==> config.mk <==
export PLATFORM = asap7
export DESIGN_NAME = multicycle_ctrl
export DESIGN_NICKNAME = d
export VERILOG_FILES = /design/src/rtl/ctrl_pkg.sv /design/src/rtl/ctrl_decode.sv /design/src/rtl/multicycle_ctrl.sv
export SDC_FILE = /design/constraint.sdc
export NUM_CORES = 1
export LEC_CHECK = 0
export BUFFER_PORTS_ARGS = -buffer_cell BUFx2_ASAP7_75t_R
export CAP_MARGIN = 20
export CORE_UTILIZATION = 53
export CORNER = TC
export CTS_CLUSTER_SIZE = 24
export DETAILED_ROUTE_END_ITERATION = 6
export PLACE_DENSITY = 0.89
export REMOVE_ABC_BUFFERS = 1
export SYNTH_ARGS = -nofsm -noshare
export SYNTH_HDL_FRONTEND = slang
export SYNTH_SLANG_ARGS = --single-unit
==> constraint.sdc <==
# times in ps, capacitances in fF
create_clock -name clk -period 446 [get_ports clk]
set_clock_uncertainty 15 [all_clocks]
set_input_delay 89.2 -clock clk [delete_from_list [all_inputs] [get_ports clk]]
set_output_delay 89.2 -clock clk [all_outputs]
set_load 1 [all_outputs]
==> src/rtl/ctrl_pkg.sv <==
// ctrl_pkg: shared types and encodings for the multi-cycle RV32I sequencer.
//   state_t      FSM states
//   ALU_* / IMM_* / WB_* / CAUSE_*   datapath select and trap cause encodings
//   OP_*         RV32I major opcodes
//   ctrl_t       per-instruction control bundle produced by ctrl_decode
package ctrl_pkg;

   typedef enum logic [2:0] {
      ST_FETCH,
      ST_DECODE,
      ST_EXEC,
      ST_MEM,
      ST_WB,
      ST_TRAP
   } state_t;

   localparam logic [3:0] ALU_ADD   = 4'd0;
   localparam logic [3:0] ALU_SUB   = 4'd1;
   localparam logic [3:0] ALU_AND   = 4'd2;
   localparam logic [3:0] ALU_OR    = 4'd3;
   localparam logic [3:0] ALU_XOR   = 4'd4;
   localparam logic [3:0] ALU_SLL   = 4'd5;
   localparam logic [3:0] ALU_SRL   = 4'd6;
   localparam logic [3:0] ALU_SRA   = 4'd7;
   localparam logic [3:0] ALU_SLT   = 4'd8;
   localparam logic [3:0] ALU_SLTU  = 4'd9;
   localparam logic [3:0] ALU_PASSB = 4'd10;

   localparam logic [2:0] IMM_I   = 3'd0;
   localparam logic [2:0] IMM_ISH = 3'd1;
   localparam logic [2:0] IMM_S   = 3'd2;
   localparam logic [2:0] IMM_B   = 3'd3;
   localparam logic [2:0] IMM_U   = 3'd4;
   localparam logic [2:0] IMM_J   = 3'd5;

   localparam logic [1:0] WB_DMEM = 2'd0;
   localparam logic [1:0] WB_ALU  = 2'd1;
   localparam logic [1:0] WB_PC4  = 2'd3;

   localparam logic [1:0] CAUSE_NONE    = 2'd0;
   localparam logic [1:0] CAUSE_ILLEGAL = 2'd1;
   localparam logic [1:0] CAUSE_IMEM_TO = 2'd2;
   localparam logic [1:0] CAUSE_DMEM_TO = 2'd3;

   localparam logic [6:0] OP_LUI    = 7'b0110111;
   localparam logic [6:0] OP_AUIPC  = 7'b0010111;
   localparam logic [6:0] OP_JAL    = 7'b1101111;
   localparam logic [6:0] OP_JALR   = 7'b1100111;
   localparam logic [6:0] OP_BRANCH = 7'b1100011;
   localparam logic [6:0] OP_LOAD   = 7'b0000011;
   localparam logic [6:0] OP_STORE  = 7'b0100011;
   localparam logic [6:0] OP_IMM    = 7'b0010011;
   localparam logic [6:0] OP_REG    = 7'b0110011;

   typedef struct packed {
      logic [3:0] alu_sel;
      logic [2:0] imm_sel;
      logic [1:0] wb_sel;
      logic       alu_a_sel;
      logic       alu_b_sel;
      logic       branch_signed;
      logic       is_branch;
      logic       is_load;
      logic       is_store;
      logic       is_jump;
      logic [2:0] funct3;
   } ctrl_t;

endpackage

==> src/rtl/ctrl_decode.sv <==
// ctrl_decode: combinational RV32I decoder.
//   instr   in  32  instruction word
//   ctrl    out     control bundle (ctrl_t)
//   illegal out  1  instruction not supported / malformed
module ctrl_decode
   import ctrl_pkg::*;
(
   input  logic [31:0] instr,
   output ctrl_t       ctrl,
   output logic        illegal
);

   logic [6:0] opcode;
   logic [6:0] funct7;
   logic [2:0] funct3;
   logic       f7_ok;
   logic       unused_bits;

   assign opcode      = instr[6:0];
   assign funct3      = instr[14:12];
   assign funct7      = instr[31:25];
   assign unused_bits = ^{instr[24:15], instr[11:7]};

   // funct7 = 0x20 is only meaningful as the sub / sra selector
   assign f7_ok = (funct7 == 7'h00) ||
                  ((funct7 == 7'h20) && ((funct3 == 3'd0) || (funct3 == 3'd5)));

   function automatic logic [3:0] alu_op(input logic [2:0] f3, input logic alt);
      logic [3:0] op;
      case (f3)
         3'd0:    op = alt ? ALU_SUB : ALU_ADD;
         3'd1:    op = ALU_SLL;
         3'd2:    op = ALU_SLT;
         3'd3:    op = ALU_SLTU;
         3'd4:    op = ALU_XOR;
         3'd5:    op = alt ? ALU_SRA : ALU_SRL;
         3'd6:    op = ALU_OR;
         default: op = ALU_AND;
      endcase
      return op;
   endfunction

   always_comb begin
      ctrl        = '0;
      ctrl.funct3 = funct3;
      ctrl.wb_sel = WB_ALU;
      illegal     = 1'b0;
      case (opcode)
         OP_REG: begin
            ctrl.alu_sel = alu_op(funct3, funct7[5]);
            illegal      = !f7_ok;
         end
         OP_IMM: begin
            ctrl.alu_b_sel = 1'b1;
            if ((funct3 == 3'd1) || (funct3 == 3'd5)) begin
               ctrl.imm_sel = IMM_ISH;
               ctrl.alu_sel = alu_op(funct3, funct7[5]);
               illegal      = !f7_ok;
            end else begin
               // upper immediate bits are data here, never a sub selector
               ctrl.alu_sel = alu_op(funct3, 1'b0);
            end
         end
         OP_LOAD: begin
            ctrl.alu_b_sel = 1'b1;
            ctrl.wb_sel    = WB_DMEM;
            ctrl.is_load   = 1'b1;
            illegal        = (funct3 == 3'd3) || (funct3 == 3'd6) || (funct3 == 3'd7);
         end
         OP_STORE: begin
            ctrl.alu_b_sel = 1'b1;
            ctrl.imm_sel   = IMM_S;
            ctrl.is_store  = 1'b1;
            illegal        = (funct3 > 3'd2);
         end
         OP_BRANCH: begin
            ctrl.alu_a_sel     = 1'b1;
            ctrl.alu_b_sel     = 1'b1;
            ctrl.imm_sel       = IMM_B;
            ctrl.is_branch     = 1'b1;
            ctrl.branch_signed = (funct3 == 3'd4) || (funct3 == 3'd5);
            illegal            = (funct3 == 3'd2) || (funct3 == 3'd3);
         end
         OP_JAL: begin
            ctrl.alu_a_sel = 1'b1;
            ctrl.alu_b_sel = 1'b1;
            ctrl.imm_sel   = IMM_J;
            ctrl.wb_sel    = WB_PC4;
            ctrl.is_jump   = 1'b1;
         end
         OP_JALR: begin
            ctrl.alu_b_sel = 1'b1;
            ctrl.imm_sel   = IMM_I;
            ctrl.wb_sel    = WB_PC4;
            ctrl.is_jump   = 1'b1;
            illegal        = (funct3 != 3'd0);
         end
         OP_AUIPC: begin
            ctrl.alu_a_sel = 1'b1;
            ctrl.alu_b_sel = 1'b1;
            ctrl.imm_sel   = IMM_U;
         end
         OP_LUI: begin
            ctrl.alu_b_sel = 1'b1;
            ctrl.imm_sel   = IMM_U;
            ctrl.alu_sel   = ALU_PASSB;
         end
         default: illegal = 1'b1;
      endcase
   end

endmodule

==> src/rtl/multicycle_ctrl.sv <==
// multicycle_ctrl: FETCH/DECODE/EXEC/MEM/WB sequencer for the multi-cycle RV32I core.
//   clk, rst                   clock, async active-high reset
//   instr, br_eq, br_lt        IR contents and comparator results
//   imem_ready, dmem_ready     memory handshakes
//   imem_req, dmem_req/_we     memory requests (held until ready)
//   ir_we, pc_we, pc_sel, reg_wen   single-cycle datapath enables
//   imm_sel .. funct3          registered control bundle, stable EXEC..WB
//   trap, trap_cause           sticky fault and its cause
//
// state  | meaning
// FETCH  | imem request, IR load on ready
// DECODE | decode IR, latch control bundle or trap on illegal
// EXEC   | ALU op; branches resolve and update PC here
// MEM    | data access, stores finish here
// WB     | register write and PC update
// TRAP   | sticky fault, left only by reset
module multicycle_ctrl
   import ctrl_pkg::*;
#(
   parameter int unsigned MEM_TIMEOUT = 15,
   parameter int unsigned TO_W        = 4
) (
   input  logic        clk,
   input  logic        rst,
   input  logic [31:0] instr,
   input  logic        br_eq,
   input  logic        br_lt,
   input  logic        imem_ready,
   input  logic        dmem_ready,
   output logic        imem_req,
   output logic        dmem_req,
   output logic        dmem_we,
   output logic        ir_we,
   output logic        pc_we,
   output logic        pc_sel,
   output logic        reg_wen,
   output logic [2:0]  imm_sel,
   output logic        branch_signed,
   output logic        alu_a_sel,
   output logic        alu_b_sel,
   output logic [3:0]  alu_sel,
   output logic [1:0]  wb_sel,
   output logic [2:0]  funct3,
   output logic        trap,
   output logic [1:0]  trap_cause
);

   state_t          state_q, state_d;
   ctrl_t           ctrl_q, ctrl_d, dec_ctrl;
   logic            dec_illegal;
   logic [TO_W-1:0] to_cnt_q, to_cnt_d;
   logic [1:0]      cause_q, cause_d;
   logic            timed_out;
   logic            br_taken;

   ctrl_decode u_decode (
      .instr   (instr),
      .ctrl    (dec_ctrl),
      .illegal (dec_illegal)
   );

   // this cycle would be wait number MEM_TIMEOUT; ready still wins over it
   assign timed_out = (MEM_TIMEOUT != 0) && ((32'(to_cnt_q) + 32'd1) == MEM_TIMEOUT);

   // funct3[2] picks lt vs eq, funct3[0] inverts (bne/bge/bgeu)
   assign br_taken = (ctrl_q.funct3[2] ? br_lt : br_eq) ^ ctrl_q.funct3[0];

   assign imm_sel       = ctrl_q.imm_sel;
   assign branch_signed = ctrl_q.branch_signed;
   assign alu_a_sel     = ctrl_q.alu_a_sel;
   assign alu_b_sel     = ctrl_q.alu_b_sel;
   assign alu_sel       = ctrl_q.alu_sel;
   assign wb_sel        = ctrl_q.wb_sel;
   assign funct3        = ctrl_q.funct3;
   assign trap_cause    = cause_q;

   always_comb begin
      state_d  = state_q;
      ctrl_d   = ctrl_q;
      cause_d  = cause_q;
      to_cnt_d = '0;
      imem_req = 1'b0;
      dmem_req = 1'b0;
      dmem_we  = 1'b0;
      ir_we    = 1'b0;
      pc_we    = 1'b0;
      pc_sel   = 1'b0;
      reg_wen  = 1'b0;
      trap     = 1'b0;
      case (state_q)
         ST_FETCH: begin
            imem_req = 1'b1;
            if (imem_ready) begin
               ir_we   = 1'b1;
               state_d = ST_DECODE;
            end else if (timed_out) begin
               state_d = ST_TRAP;
               cause_d = CAUSE_IMEM_TO;
            end else begin
               to_cnt_d = to_cnt_q + 1'b1;
            end
         end
         ST_DECODE: begin
            if (dec_illegal) begin
               state_d = ST_TRAP;
               cause_d = CAUSE_ILLEGAL;
            end else begin
               ctrl_d  = dec_ctrl;
               state_d = ST_EXEC;
            end
         end
         ST_EXEC: begin
            if (ctrl_q.is_branch) begin
               pc_we   = 1'b1;
               pc_sel  = br_taken;
               state_d = ST_FETCH;
            end else if (ctrl_q.is_load || ctrl_q.is_store) begin
               state_d = ST_MEM;
            end else begin
               state_d = ST_WB;
            end
         end
         ST_MEM: begin
            dmem_req = 1'b1;
            dmem_we  = ctrl_q.is_store;
            if (dmem_ready) begin
               if (ctrl_q.is_store) begin
                  pc_we   = 1'b1;
                  state_d = ST_FETCH;
               end else begin
                  state_d = ST_WB;
               end
            end else if (timed_out) begin
               state_d = ST_TRAP;
               cause_d = CAUSE_DMEM_TO;
            end else begin
               to_cnt_d = to_cnt_q + 1'b1;
            end
         end
         ST_WB: begin
            reg_wen = 1'b1;
            pc_we   = 1'b1;
            pc_sel  = ctrl_q.is_jump;
            state_d = ST_FETCH;
         end
         ST_TRAP: trap = 1'b1;
         default: state_d = ST_FETCH;
      endcase
      // requests drop the moment reset asserts, not at the next edge
      if (rst) begin
         imem_req = 1'b0;
         dmem_req = 1'b0;
         dmem_we  = 1'b0;
         ir_we    = 1'b0;
         pc_we    = 1'b0;
         pc_sel   = 1'b0;
         reg_wen  = 1'b0;
         trap     = 1'b0;
      end
   end

   always_ff @(posedge clk or posedge rst) begin
      if (rst) begin
         state_q  <= ST_FETCH;
         ctrl_q   <= '0;
         to_cnt_q <= '0;
         cause_q  <= CAUSE_NONE;
      end else begin
         state_q  <= state_d;
         ctrl_q   <= ctrl_d;
         to_cnt_q <= to_cnt_d;
         cause_q  <= cause_d;
      end
   end

endmodule

* After elaboration in Yosys (flattened, before gate mapping)
Index checks and enable logic that the tools add are counted. W data, S select, Z words.
Word-level totals: register bits after elaboration 28, input port bits 38, word-level logic and storage cells 126
Cells by class: add/sub/neg operators 2, order comparisons 1, eq/ne operators 28, mux-type cells 57, bitwise gates (word level) 2, reduce and logical (&&, ||, !) cells 22
Operators with widths (number):
- $pmux W4 S7 | 2
- $pmux W3 S5 | 2
- $mux W1 | 29
- $eq A7 B6 Y1 const B | 4
- $eq A7 B7 Y1 const B | 3
- $mux W3 | 7
- $eq A3 B3 Y1 const B | 6
- $mux W4 | 4
- $eq A7 B5 Y1 const B | 2
- $eq A3 B2 Y1 const B | 4
- $mux W2 | 6
- $pmux W4 S3 | 1
- $ne A2 B2 Y1 const B | 5
- $logic_or A1 B1 Y1 | 8
- $pmux W4 S2 | 1
- $reduce_or A8 Y1 | 1
- $eq A7 B2 Y1 const B | 1
- $logic_not A7 Y1 | 1
- $pmux W1 S7 | 1
- $eq A3 B1 Y1 const B | 2
- $logic_not A3 Y1 | 2
- $pmux W2 S3 | 1
- $reduce_and A6 Y1 | 1
- $reduce_bool A3 Y1 | 2
- 14 further kinds | 16

* Logic depth before layout (Yosys ltp)
Gate-level depths: netlist (run 1).
word-level depth 9, depth in mapped cells 9

* Modules after synthesis
A second synthesis (run 1) with hierarchy kept.
Second synthesis, totals: cells, all modules 234, area, all modules 28.970 µm²
Modules (own cells, without submodules):
- multicycle_ctrl | times used 1, cells an instance 170, area each 23.007 µm², sequential area each 10.614 µm²
- ctrl_decode | times used 1, cells an instance 64, area each 5.963 µm², sequential area each 0.000 µm²

* Worst setup path after synthesis (run 1)
Ideal clock, no wire load.
kind input port to flip-flop, start point input port instr[12], end point register ctrl_q[6] in the netlist's numbering, arrival 331.9 ps, data required time 402.5 ps, setup slack 70.6 ps, stages 9, path buffers 3, cell sequence BUFx6f > XOR2x1 > OA21x2 > OA211x2 > OR5x1 > BUFx6f > BUFx6f > OR3x1 > OAI21x1
On the way: word-level cells in the longest chain between the ends 9, elaborated cells on any way between the ends 21
RTL lines:
- start: declaration | line multicycle_ctrl.sv:25 | input logic [31:0] instr,
- $eq A3 B3 Y1 or $logic_not A3 Y1 (tied branches) | line ctrl_decode.sv:26, ctrl_decode.sv:55
- $logic_or A1 B1 Y1 | line ctrl_decode.sv:26 | ((funct7 == 7'h20) && ((funct3 == 3'd0) || (funct3 == 3'd5)));
- $logic_and A1 B1 Y1 | line ctrl_decode.sv:26
- $logic_or A1 B1 Y1 | line ctrl_decode.sv:25 | assign f7_ok = (funct7 == 7'h00) ||
- $logic_not A1 Y1 | line ctrl_decode.sv:51, ctrl_decode.sv:58
- $mux W1 | line ctrl_decode.sv:55 | if ((funct3 == 3'd1) || (funct3 == 3'd5)) begin
- $pmux W1 S7 * | line ctrl_decode.sv:48 | case (opcode)
- $not A1 Y1 (no source line) *
- $reduce_and A2 Y1 (no source line) *
- end signal: assignment | line multicycle_ctrl.sv:170 | ctrl_q <= ctrl_d;
- end: declaration | line multicycle_ctrl.sv:49 | ctrl_t ctrl_q, ctrl_d, dec_ctrl;
Mark *: on every way between the ends. The rest lies on a longest branch, timed or not. A chain may end at the register's enable or synchronous reset.

* Final worst setup path (run 1)
start point register state_q[0], end point output port pc_we
On the way: word-level cells in the longest chain between the ends 3, elaborated cells on any way between the ends 5
RTL lines:
- start: declaration | line multicycle_ctrl.sv:48 | state_t state_q, state_d;
- start signal: assignment | line multicycle_ctrl.sv:169 | state_q <= state_d;
- $eq A3 B3 Y1 or $eq A3 B2 Y1 (tied branches) | line multicycle_ctrl.sv:90 | case (state_q)
- $pmux W1 S3 * | line multicycle_ctrl.sv:90
- $mux W1 * | line multicycle_ctrl.sv:150 | if (rst) begin
- end: declaration | line multicycle_ctrl.sv:34 | output logic pc_we,
Marks and branches as above.

==> out/metrics.cfg, run 1 <==
[final_layout]
layout.nets = 317
fill_cells = 307
layout_commonest_cell = BUFx2
instances_no_fill = 330
layout-drive-gt1-share_pct = 31.65
syn_to_final_growth_pct = 17.34
ff_latch_area_um2 = 10.24
n_antenna_cell = 0
postLayoutCellArea_um2 = 32.35
multi_input_area_um2 = 13.63
final_cell_mix = 50 x BUFx2, 35 x INVx1, 27 x DFFASRHQNx1, 27 x TIEHIx1, 23 x OR3x1

[timing]
period_share_pct = 89.20
setup_tns_ps = 0
tightest_slew_ps = 138.9
period_minus_slack_ps = 397.8
slew-limit-headroom_pct = 56.61
final-setup-viol-count = 0
slew_violations = 0
hold_violations = 0
rsz0062_at_grt = false
max_freq_ghz = 2.514

[placed_design]
place_inst = 326
gp_congestion = 0.5390
hpwlAfterDp_um = 405.9
place_area_um2 = 31.93
port_buffers = 47

[die]
rows = 26
fp.dieW_um = 9.212
initial_utilization_pct = 54.68
fp.dieH_um = 9.212
die_area_um2 = 84.86
pin_count = 63
design.core.area_um2 = 50.42

[setup_path]
r2r_cells = 4
r2r-end = imm_sel[2]
critical_path.cell_chain = INVx1 > NAND2x1 > OR3x1 > NOR2x1 > AO21x1 > BUFx2
crit_type = register to primary output
slowest_delay_ps = 93
cp-end-kind = primary output
crit_slowest_cell = DFFASRHQNx1
critPathLaunch = state_q[0]
crit_path_max_fanout = 8
worstPathArrival_ps = 294
crit_family = flip-flops
crit_end = pc_we
cp-start-kind = register
critPathBufInv = 2
cp.depth = 6
r2r-start = state_q[2]
reg2reg_slack_ps = 93
cp_data_required_time_ps = 342

[clocking]
cts_buffers = 3
postCtsSetupBuffers = 0
cts_buffer_depth = 2
cts_sinks = 27
cts_htree_levels = 1
cts-resized-gates = 0
path_clk_slew_ps = 47
cts_tree = built
clock_latency_ps = 52
cts-root-buf = BUFx2
holdBufCountCts = 0

[drt]
detail_route.iter0.violations = 44
drc = 0
wl_per_cell_um = 1.545
wirelength_um = 510
via_per_inst = 6.585
m3WireLength_um = 244
drt-m2-wl_um = 192
vias = 2173
drtPass1Iterations = 4
drtAntennaViolNets = 0
m4WireLength_um = 51

[logic_synthesis]
synth_cell_types = 31
synth_area_per_cell_um2 = 0.1248
yosysSeqAreaShare_pct = 37.12
yosys_warnings = 1
synthCells = 221
netlist_area_um2 = 27.57
synth-seq-cells = 27

[worst_hold_path]
hold_path_class = register to register
hold_start = imm_sel[1]

[global_routing]
grt_pass1_wl_um = 839
grt_use_total_pct = 7.400
grt_pass1_vias = 1923
grt_max_degree = 20
grt_remaining_overflow = 0

[pwr]
powerDensity_nw_per_um2 = 9487
peakVddDrop_uv = 2193
p_leak_nw = 22.56

[job]
drv_cap = 0

[status]
status = completed

-- where the power goes --
| group | total [W] | switching [W] | internal [W] |
|---|---|---|---|
| combinational | 0.000139 | 0.0000680 | 0.0000708 |
| clock | 0.0000373 | 0.0000209 | 0.0000164 |
| sequential | 0.000131 | 0.0000243 | 0.000106 |
| total | 0.000307 | 0.000113 | 0.000194 |
-- per-stage QoR --
step / hold slack (ps) / setup WS [ps] / utilization, % / power [W]
floorplan: 39.75 / 36.70 / - / 0.0002265
CTS: 39.53 / 48.35 / 64.17 / 0.0003088
global route: 41.11 / 37.96 / 64.17 / 0.0003190
detailed placement: 42.23 / 40.83 / 63.33 / 0.0002734
global placement: 41.78 / 42.00 / 63.33 / 0.0002711
finish: 39.47 / 48.19 / 64.17 / 0.0003069
-- synth_stat cells --
| cell | count | area share, % |
|---|---|---|
| AND2x2 | 5 | 1.6 |
| AND3x1 | 13 | 4.1 |
| AND4x1 | 6 | 2.2 |
| AND5x1 | 4 | 1.7 |
| AO21x1 | 7 | 2.2 |
| AO221x1 | 1 | 0.53 |
| AO22x1 | 1 | 0.48 |
| AO22x2 | 1 | 0.53 |
| AO32x1 | 2 | 0.85 |
| AOI21x1 | 3 | 1.3 |
| AOI22x1 | 1 | 0.53 |
| BUFx2 | 18 | 4.8 |
| BUFx3 | 1 | 0.32 |
| BUFx6f | 5 | 2.6 |
| DFFASRHQNx1 | 27 | 37 |
| INVx1 | 35 | 5.6 |
| NAND2x1 | 7 | 2.2 |
| NOR2x1 | 8 | 2.5 |
| NOR2x2 | 1 | 0.53 |
| OA211x2 | 4 | 1.7 |
| OA21x2 | 17 | 6.3 |
| OAI21x1 | 8 | 3.4 |
| OAI22x1 | 2 | 1.1 |
| OR2x2 | 3 | 0.95 |
| OR3x1 | 23 | 7.3 |
| OR4x1 | 5 | 1.9 |
| OR5x1 | 9 | 3.8 |
| TIEHIx1 | 1 | 0.16 |
| XNOR2x2 | 1 | 0.58 |
| XOR2x1 | 1 | 0.63 |
| XOR2x2 | 1 | 0.58 |
-- logic make-up (layout without fill, tap and decap cells) --
kind of cell | Yosys count | count (layout) | synth area share [%]
other cells | 1 | 27 | 0.1586
compound gates | 47 | 47 | 18.83
simple gates | 84 | 84 | 28.82
buf+inv | 59 | 90 | 13.27
xor+xnor | 3 | 3 | 1.798
flops | 27 | 27 | 37.12
-- layout make-up --
type	count	area share [%]
clock buffer	4	1.307
inverter	35	4.732
multi-input combinational	134	42.14
sequential	27	31.64
tap	52	4.687
tie	27	3.650
timing repair buffer	51	11.85
-- per-layer routing --
| metal | part of all wire (%) | track usage (%) |
|---|---|---|
| M7 | 0 | 0 |
| M3 | 48 | 14.09 |
| M2 | 38 | 17.34 |
| M5 | 4.1 | 2.732 |
| M4 | 10 | 2.045 |
| M6 | 0 | 0 |
-- worst min-delay path by stage --
| stage | cells past startpoint | slack, ps | endpoint |
|---|---|---|---|
| finish | 1 | 39 | imm_sel[1] |
| global route | 1 | 41 | branch_signed |
| CTS | 1 | 40 | branch_signed |
| detailed placement | 1 | 42 | branch_signed |
| global placement | 1 | 42 | imm_sel[1] |
| floorplan | 1 | 40 | imm_sel[1] |
-- state kept, by name, indices dropped and copies added, names as in the netlist --
name / flops
imm_sel: 3
alu_b_sel: 1
funct3: 3
alu_a_sel: 1
branch_signed: 1
wb_sel: 2
alu_sel: 4
ctrl_q: 3
to_cnt_q: 4
state_q: 3
trap_cause: 2
No activity file was read; power rests on OpenSTA's default activity.
==> inputs of run 2 (changes only) <==
==> constraint.sdc (replaced) <==
# times in ps, capacitances in fF
create_clock -name clk -period 412 [get_ports clk]
set_clock_uncertainty 15 [all_clocks]
set_input_delay 82.4 -clock clk [delete_from_list [all_inputs] [get_ports clk]]
set_output_delay 82.4 -clock clk [all_outputs]
set_load 1 [all_outputs]
==> out/metrics.cfg, run 2 (synthesis results as in run 1) <==
[status]
status = completed  ; unchanged

[die]
pin_count = 63  ; unchanged
fp.dieH_um = 9.212  ; unchanged
fp.dieW_um = 9.212  ; unchanged
design.core.area_um2 = 50.42  ; unchanged
rows = 26  ; unchanged
initial_utilization_pct = 54.68  ; unchanged
die_area_um2 = 84.86  ; unchanged

[global_routing]
grt_use_total_pct = 7.753  ; was 7.400%
busiest_layer = M2  ; unchanged
grt_max_degree = 21  ; was 20
grt_use_m3_pct = 14.75  ; was 14.09%
use_m4_pct = 1.950  ; was 2.045%
use_m2_pct = 18.13  ; was 17.34%
grt_remaining_overflow = 0  ; unchanged
grt_pass1_vias = 2022  ; was 1923
grt_pass1_wl_um = 881  ; was 839 um

[setup_path]
r2r-start = state_q[2]  ; unchanged
critical_path.cell_chain = INVx1 > NAND2x1 > OR3x1 > NOR2x1 > AO21x1 > BUFx2  ; unchanged
reg2reg_slack_ps = 60  ; was 93 ps
cp_data_required_time_ps = 315  ; was 342 ps
crit_slowest_cell = DFFASRHQNx1  ; unchanged
critPathLaunch = state_q[0]  ; unchanged
crit_path_max_fanout = 8  ; unchanged
slowest_delay_ps = 93  ; about the same
cp-end-kind = primary output  ; unchanged
cp-start-kind = register  ; unchanged
worstPathArrival_ps = 292  ; was 294 ps
critPathBufInv = 2  ; unchanged
crit_type = register to primary output  ; unchanged
crit_family = flip-flops  ; unchanged

[drt]
detail_route.iter0.violations = 72  ; was 44
drtAntennaViolNets = 0  ; unchanged
vias = 2152  ; was 2173
via_per_inst = 6.541  ; was 6.585
wl_per_cell_um = 1.562  ; was 1.545 um
drtPass1Iterations = 3  ; was 4
wirelength_um = 514  ; was 510 um
drc = 0  ; unchanged

[final_layout]
layout-drive-gt1-share_pct = 31.41  ; was 31.65%
final_cell_mix = 50 x BUFx2, 35 x INVx1, 27 x DFFASRHQNx1, 27 x TIEHIx1, 23 x OR3x1  ; unchanged
syn_to_final_growth_pct = 17.03  ; was 17.34%
n_antenna_cell = 0  ; unchanged
layout.nets = 316  ; was 317
layout_commonest_cell = BUFx2  ; unchanged

[timing]
final-setup-viol-count = 0  ; unchanged
period_minus_slack_ps = 389.8
fin_ws_ps = 22.15  ; was 48.19 ps
setup_tns_ps = 0  ; unchanged
slew-limit-headroom_pct = 56.45  ; was 56.61%
timing.hold.ws_ps = 39.96  ; was 39.47 ps
rsz0062_at_grt = false  ; unchanged
slew_violations = 0  ; unchanged
tightest_slew_ps = 139.4  ; was 138.9 ps
max_freq_ghz = 2.565
hold_violations = 0  ; unchanged
period_share_pct = 94.62

[worst_hold_path]
hold_path_class = register to register  ; unchanged
hold_start = imm_sel[1]  ; unchanged

[placed_design]
gp_congestion = 0.5428  ; was 0.5390
port_buffers = 47  ; unchanged
placement.setup.worst_slack_ps = 12.80  ; was 40.83 ps
hpwlAfterDp_um = 410.5  ; was 405.9 um

[clocking]
holdBufCountCts = 0  ; unchanged
cts_buffers = 3  ; unchanged
cts_tree = built  ; unchanged
cts-resized-gates = 0  ; unchanged
cts_sinks = 27  ; unchanged
path_clk_slew_ps = 45  ; was 47 ps
postCtsSetupBuffers = 0  ; unchanged
clock_latency_ps = 51  ; was 52 ps
cts_htree_levels = 1  ; unchanged
cts_buffer_depth = 2  ; unchanged
cts-root-buf = BUFx2  ; unchanged

[pwr]
peakVddDrop_uv = 2354  ; was 2193 uV
powerDensity_nw_per_um2 = 10330  ; was 9487 nW/um2
p_leak_nw = 22.38  ; was 22.56 nW

[job]
drv_cap = 0  ; unchanged

## run 2: cell count changes in the layout (fill, tap and decap cells not counted)
cell   change
BUFx3      -1
## run 2: worst paths after layout
check	cells after the start	to
max	6	pc_we
min	1	imm_sel[1]
max reg2reg	4	alu_sel[0]
min reg2reg	1	imm_sel[1]
max in group asynchronous	3	ctrl_q[4]
min in group asynchronous	3	ctrl_q[6]
## run 2: area by class of cell
type | instances | area, um2
Fill cell | 291 | 18.15
Multi-Input combinational cell | 134 | 13.63
Sequential cell | 27 | 10.24
Timing Repair Buffer | 50 | 3.747
Inverter | 35 | 1.531
Tap cell | 52 | 1.516
Tie cell | 27 | 1.181
Clock buffer | 4 | 0.4228
## run 2: through the flow
step                      cell area, um2  total power [W]  util, %  std cells
after floorplan                    26.58        0.0002452        -        223
after global placement             31.84        0.0002933    63.16        325
after detailed placement           31.84        0.0002962    63.16        325
after CTS                          32.27        0.0003345    64.00        329
after global routing               32.27        0.0003470    64.00        329
final                              32.27        0.0003333    64.00        329
## run 2: power breakdown
part	internal, W	switching, W	total [W]	leakage [nW]
Sequential	0.000115	0.0000265	0.000142	4.57
Clock	0.0000177	0.0000227	0.0000405	0.512
Combinational	0.0000765	0.0000745	0.000151	17.3
## run 2: metal layers
layer | wire (um) | share of wire (%)
M5 | 22 | 4.3
M7 | 0 | 0
M4 | 47 | 9.1
M3 | 248 | 48
M2 | 195 | 38
M6 | 0 | 0
==> inputs of run 3 (changes only) <==
--- a/config.mk
+++ b/config.mk
@@ -7,12 +7,15 @@
 export LEC_CHECK = 0
 export BUFFER_PORTS_ARGS = -buffer_cell BUFx2_ASAP7_75t_R
 export CAP_MARGIN = 20
-export CORE_UTILIZATION = 53
+export CORE_UTILIZATION = 54
 export CORNER = TC
+export CTS_CLUSTER_DIAMETER = 8
 export CTS_CLUSTER_SIZE = 24
 export DETAILED_ROUTE_END_ITERATION = 6
 export PLACE_DENSITY = 0.89
 export REMOVE_ABC_BUFFERS = 1
 export SYNTH_ARGS = -nofsm -noshare
 export SYNTH_HDL_FRONTEND = slang
+export SYNTH_HIERARCHICAL = 1
+export SYNTH_MINIMUM_KEEP_SIZE = 0
 export SYNTH_SLANG_ARGS = --single-unit
==> out/metrics.cfg, run 3 <==
[setup_path]
crit_path_max_fanout = 9  ; was 8
r2r-end = imm_sel[0]  ; was alu_sel[0]
r2r_cells = 6  ; was 4
cp-end-kind = primary output  ; unchanged
crit_family = flip-flops  ; unchanged
critPathLaunch = state_q[1]  ; was state_q[0]
worstPathArrival_ps = 298  ; was 292 ps
crit_slowest_cell = DFFASRHQNx1  ; unchanged
slowest_delay_ps = 103  ; was 93 ps
cp-start-kind = register  ; unchanged
crit_type = register to primary output  ; unchanged
reg2reg_slack_ps = 108  ; was 60 ps
critPathBufInv = 2  ; unchanged
r2r-start = state_q[0]  ; was state_q[2]
cp.depth = 6  ; unchanged
critical_path.cell_chain = INVx4 > AND3x4 > NAND2x1 > NOR2x1 > AO221x1 > BUFx2  ; was INVx1 > NAND2x1 > OR3x1 > NOR2x1 > AO21x1 > BUFx2
cp_data_required_time_ps = 315  ; about the same
crit_end = pc_we  ; unchanged

[global_routing]
grt_use_m3_pct = 14.73  ; was 14.75%
grt_pass1_wl_um = 852  ; was 881 um
use_m2_pct = 15.52  ; was 18.13%
grt_pass1_vias = 2025  ; was 2022
grt_use_total_pct = 7.306  ; was 7.753%
grt_remaining_overflow = 0  ; unchanged
use_m4_pct = 2.672  ; was 1.950%
grt_max_degree = 24  ; was 21
busiest_layer = M2  ; unchanged

[final_layout]
syn_to_final_growth_pct = 16.46  ; was 17.03%
instances_no_fill = 345  ; was 329
n_antenna_cell = 0  ; unchanged
fill_cells = 297  ; was 291
ff_latch_area_um2 = 10.61  ; was 10.24 um2
layout-drive-gt1-share_pct = 38.91  ; was 31.41%
layout.nets = 333  ; was 316
layout_commonest_cell = BUFx2  ; unchanged
multi_input_area_um2 = 14.19  ; was 13.63 um2
final_cell_mix = 50 x BUFx2, 36 x INVx1, 28 x DFFASRHQNx1, 28 x TIEHIx1, 27 x NAND2x1  ; was 50 x BUFx2, 35 x INVx1, 27 x DFFASRHQNx1, 27 x TIEHIx1, 23 x OR3x1

[timing]
tightest_slew_ps = 103.1  ; was 139.4 ps
rsz0062_at_grt = false  ; unchanged
period_minus_slack_ps = 395.8  ; was 389.8 ps
slew-limit-headroom_pct = 67.78  ; was 56.45%
slew_violations = 0  ; unchanged
hold_violations = 0  ; unchanged
period_share_pct = 96.07  ; was 94.62%
final-setup-viol-count = 0  ; unchanged
max_freq_ghz = 2.527  ; was 2.565 GHz

[die]
fp.dieW_um = 9.324  ; was 9.212 um
rows = 26  ; unchanged
pin_count = 63  ; unchanged
die_area_um2 = 86.94  ; was 84.86 um2
fp.dieH_um = 9.324  ; was 9.212 um
initial_utilization_pct = 56.61  ; was 54.68%
design.core.area_um2 = 51.18  ; was 50.42 um2

[job]
drv_cap = 0  ; unchanged

[clocking]
cts_buffers = 3  ; unchanged
cts_htree_levels = 1  ; unchanged
clock_latency_ps = 51  ; about the same
cts_buffer_depth = 2  ; unchanged
cts-root-buf = BUFx2  ; unchanged
holdBufCountCts = 0  ; unchanged
cts_sinks = 28  ; was 27
cts-resized-gates = 0  ; unchanged
postCtsSetupBuffers = 0  ; unchanged
path_clk_slew_ps = 43  ; was 45 ps
cts_tree = built  ; unchanged

[pwr]
switching_share_pct = 36.00  ; was 37.12%
internal-power_w = 0.0002268  ; was 0.0002096 W
power.net_switching_w = 0.0001276  ; was 0.0001237 W
pwr-share-seq_pct = 45.0  ; was 42.5%
peakVddDrop_uv = 2154  ; was 2354 uV
p_leak_nw = 24.81  ; was 22.38 nW
p_comb_share_pct = 46.6  ; was 45.3%
pwr-share-clk_pct = 8.4  ; was 12.1%
finalPower_w = 0.0003545  ; was 0.0003333 W
powerDensity_nw_per_um2 = 10510  ; was 10330 nW/um2

[drt]
m4WireLength_um = 45  ; was 47 um
wl_per_cell_um = 1.458  ; was 1.562 um
m3WireLength_um = 249  ; was 248 um
detail_route.iter0.violations = 60  ; was 72
via_per_inst = 6.099  ; was 6.541
wirelength_um = 503  ; was 514 um
drc = 0  ; unchanged
drt-m2-wl_um = 186  ; was 195 um
drtAntennaViolNets = 0  ; unchanged
vias = 2104  ; was 2152
drtPass1Iterations = 3  ; unchanged

[logic_synthesis]
netlist.area_leader.share_pct = 36.64  ; was 37.12%
synthTopCellsByArea = DFFASRHQNx1 37%, OA21x2 8.5%, NAND2x1 8.2%  ; was DFFASRHQNx1 37%, OR3x1 7.3%, OA21x2 6.3%
synth_area_per_cell_um2 = 0.1238  ; was 0.1248 um2
netlist_area_um2 = 28.97  ; was 27.57 um2
async_flop_share_pct = 100.0  ; unchanged
synthCells = 234  ; was 221
synth_cell_types = 40  ; was 31
synth_largest_area_cell = DFFASRHQNx1  ; unchanged
synth_most_common_cell = INVx1  ; unchanged
synth-seq-cells = 28  ; was 27
yosys_warnings = 33  ; was 1
yosysSeqAreaShare_pct = 36.64  ; was 37.12%
synth_common_cells = 36 x INVx1, 28 x DFFASRHQNx1, 27 x NAND2x1  ; was 35 x INVx1, 27 x DFFASRHQNx1, 23 x OR3x1
synth_top_flop_cell = DFFASRHQNx1  ; unchanged

[status]
status = completed  ; unchanged

[placed_design]
port_buffers = 47  ; unchanged
gp_congestion = 0.5348  ; was 0.5428
place_inst = 342  ; was 325
hpwlAfterDp_um = 410.8  ; was 410.5 um

[worst_hold_path]
hold_path_class = input port to register  ; was register to register

run 3: cell types whose count changed after synthesis, moves of 4 or more:
cell     delta
OA21x2      +7
AND2x2      +8
AO21x1      +7
OR5x1       -7
NOR2x1      -4
NAND2x1    +20
OAI21x1     -7
OR3x1      -18
run 3: worst reg2reg max path, stage by stage (launching register included):
cell and delay, ps:
DFFASRHQNx1 100, INVx3 29, NAND2x1 23, OR3x1 45, BUFx3 38, NAND2x1 21, OA21x2 23
run 3: metal layers:
metal | share of wire, % | up-vias
M1 | - | 854
M2 | 37 | 1121
M3 | 50 | 105
M4 | 8.9 | 24
M5 | 4.4 | 0
M6 | 0 | 0
M7 | 0 | -
run 3: logic make-up after synthesis:
group	count (synthesis)	synth area share, %
AOI/OAI and AO/OA	54	19.88
xor gates and xnor gates	4	2.265
buffers and inverters	65	14.24
DFF	28	36.64
other	1	0.1510
and+or+nand+nor	82	26.82
run 3: final cells by class:
class | instances | share of cell area, %
clock buffer | 3 | 0.6482
tie | 28 | 3.630
sequential | 28 | 31.46
timing repair buffer | 55 | 12.40
tap | 52 | 4.494
inverter | 39 | 5.315
multi-input combinational | 140 | 42.05
run 3: through the flow:
step	worst slack, ps	instance area, um2	hold WS (ps)	TNS, ps	utilization [%]
after global routing	6.071	33.74	41.15	0	65.93
after global placement	19.92	33.52	43.25	0	65.50
final	16.21	33.74	42.58	0	65.93
after CTS	16.64	33.74	41.75	0	65.93
after detailed placement	20.17	33.52	45.47	0	65.50
after floorplan	-37.51	27.82	41.27	-748.1	-
run 3: power by group through the flow:
stage | clock network (W) | logic (W) | registers, W
floorplan | 0 | 0.000120 | 0.000157
global placement | 0 | 0.000163 | 0.000162
detailed placement | 0 | 0.000166 | 0.000162
CTS | 0.0000300 | 0.000166 | 0.000159
global route | 0.0000318 | 0.000175 | 0.000162
finish | 0.0000297 | 0.000165 | 0.000159
run 3: worst min-delay path by stage:
stage,from,endpoint,slack (ps),cells after the start
2_1_floorplan,trap_cause[1],trap_cause[1],41,1
3_3_place_gp,trap_cause[1],trap_cause[1],43,1
3_5_place_dp,trap_cause[1],trap_cause[1],45,1
4_1_cts,instr[13],funct3[1],42,2
5_1_grt,instr[13],funct3[1],41,2
6_report,instr[13],funct3[1],43,2
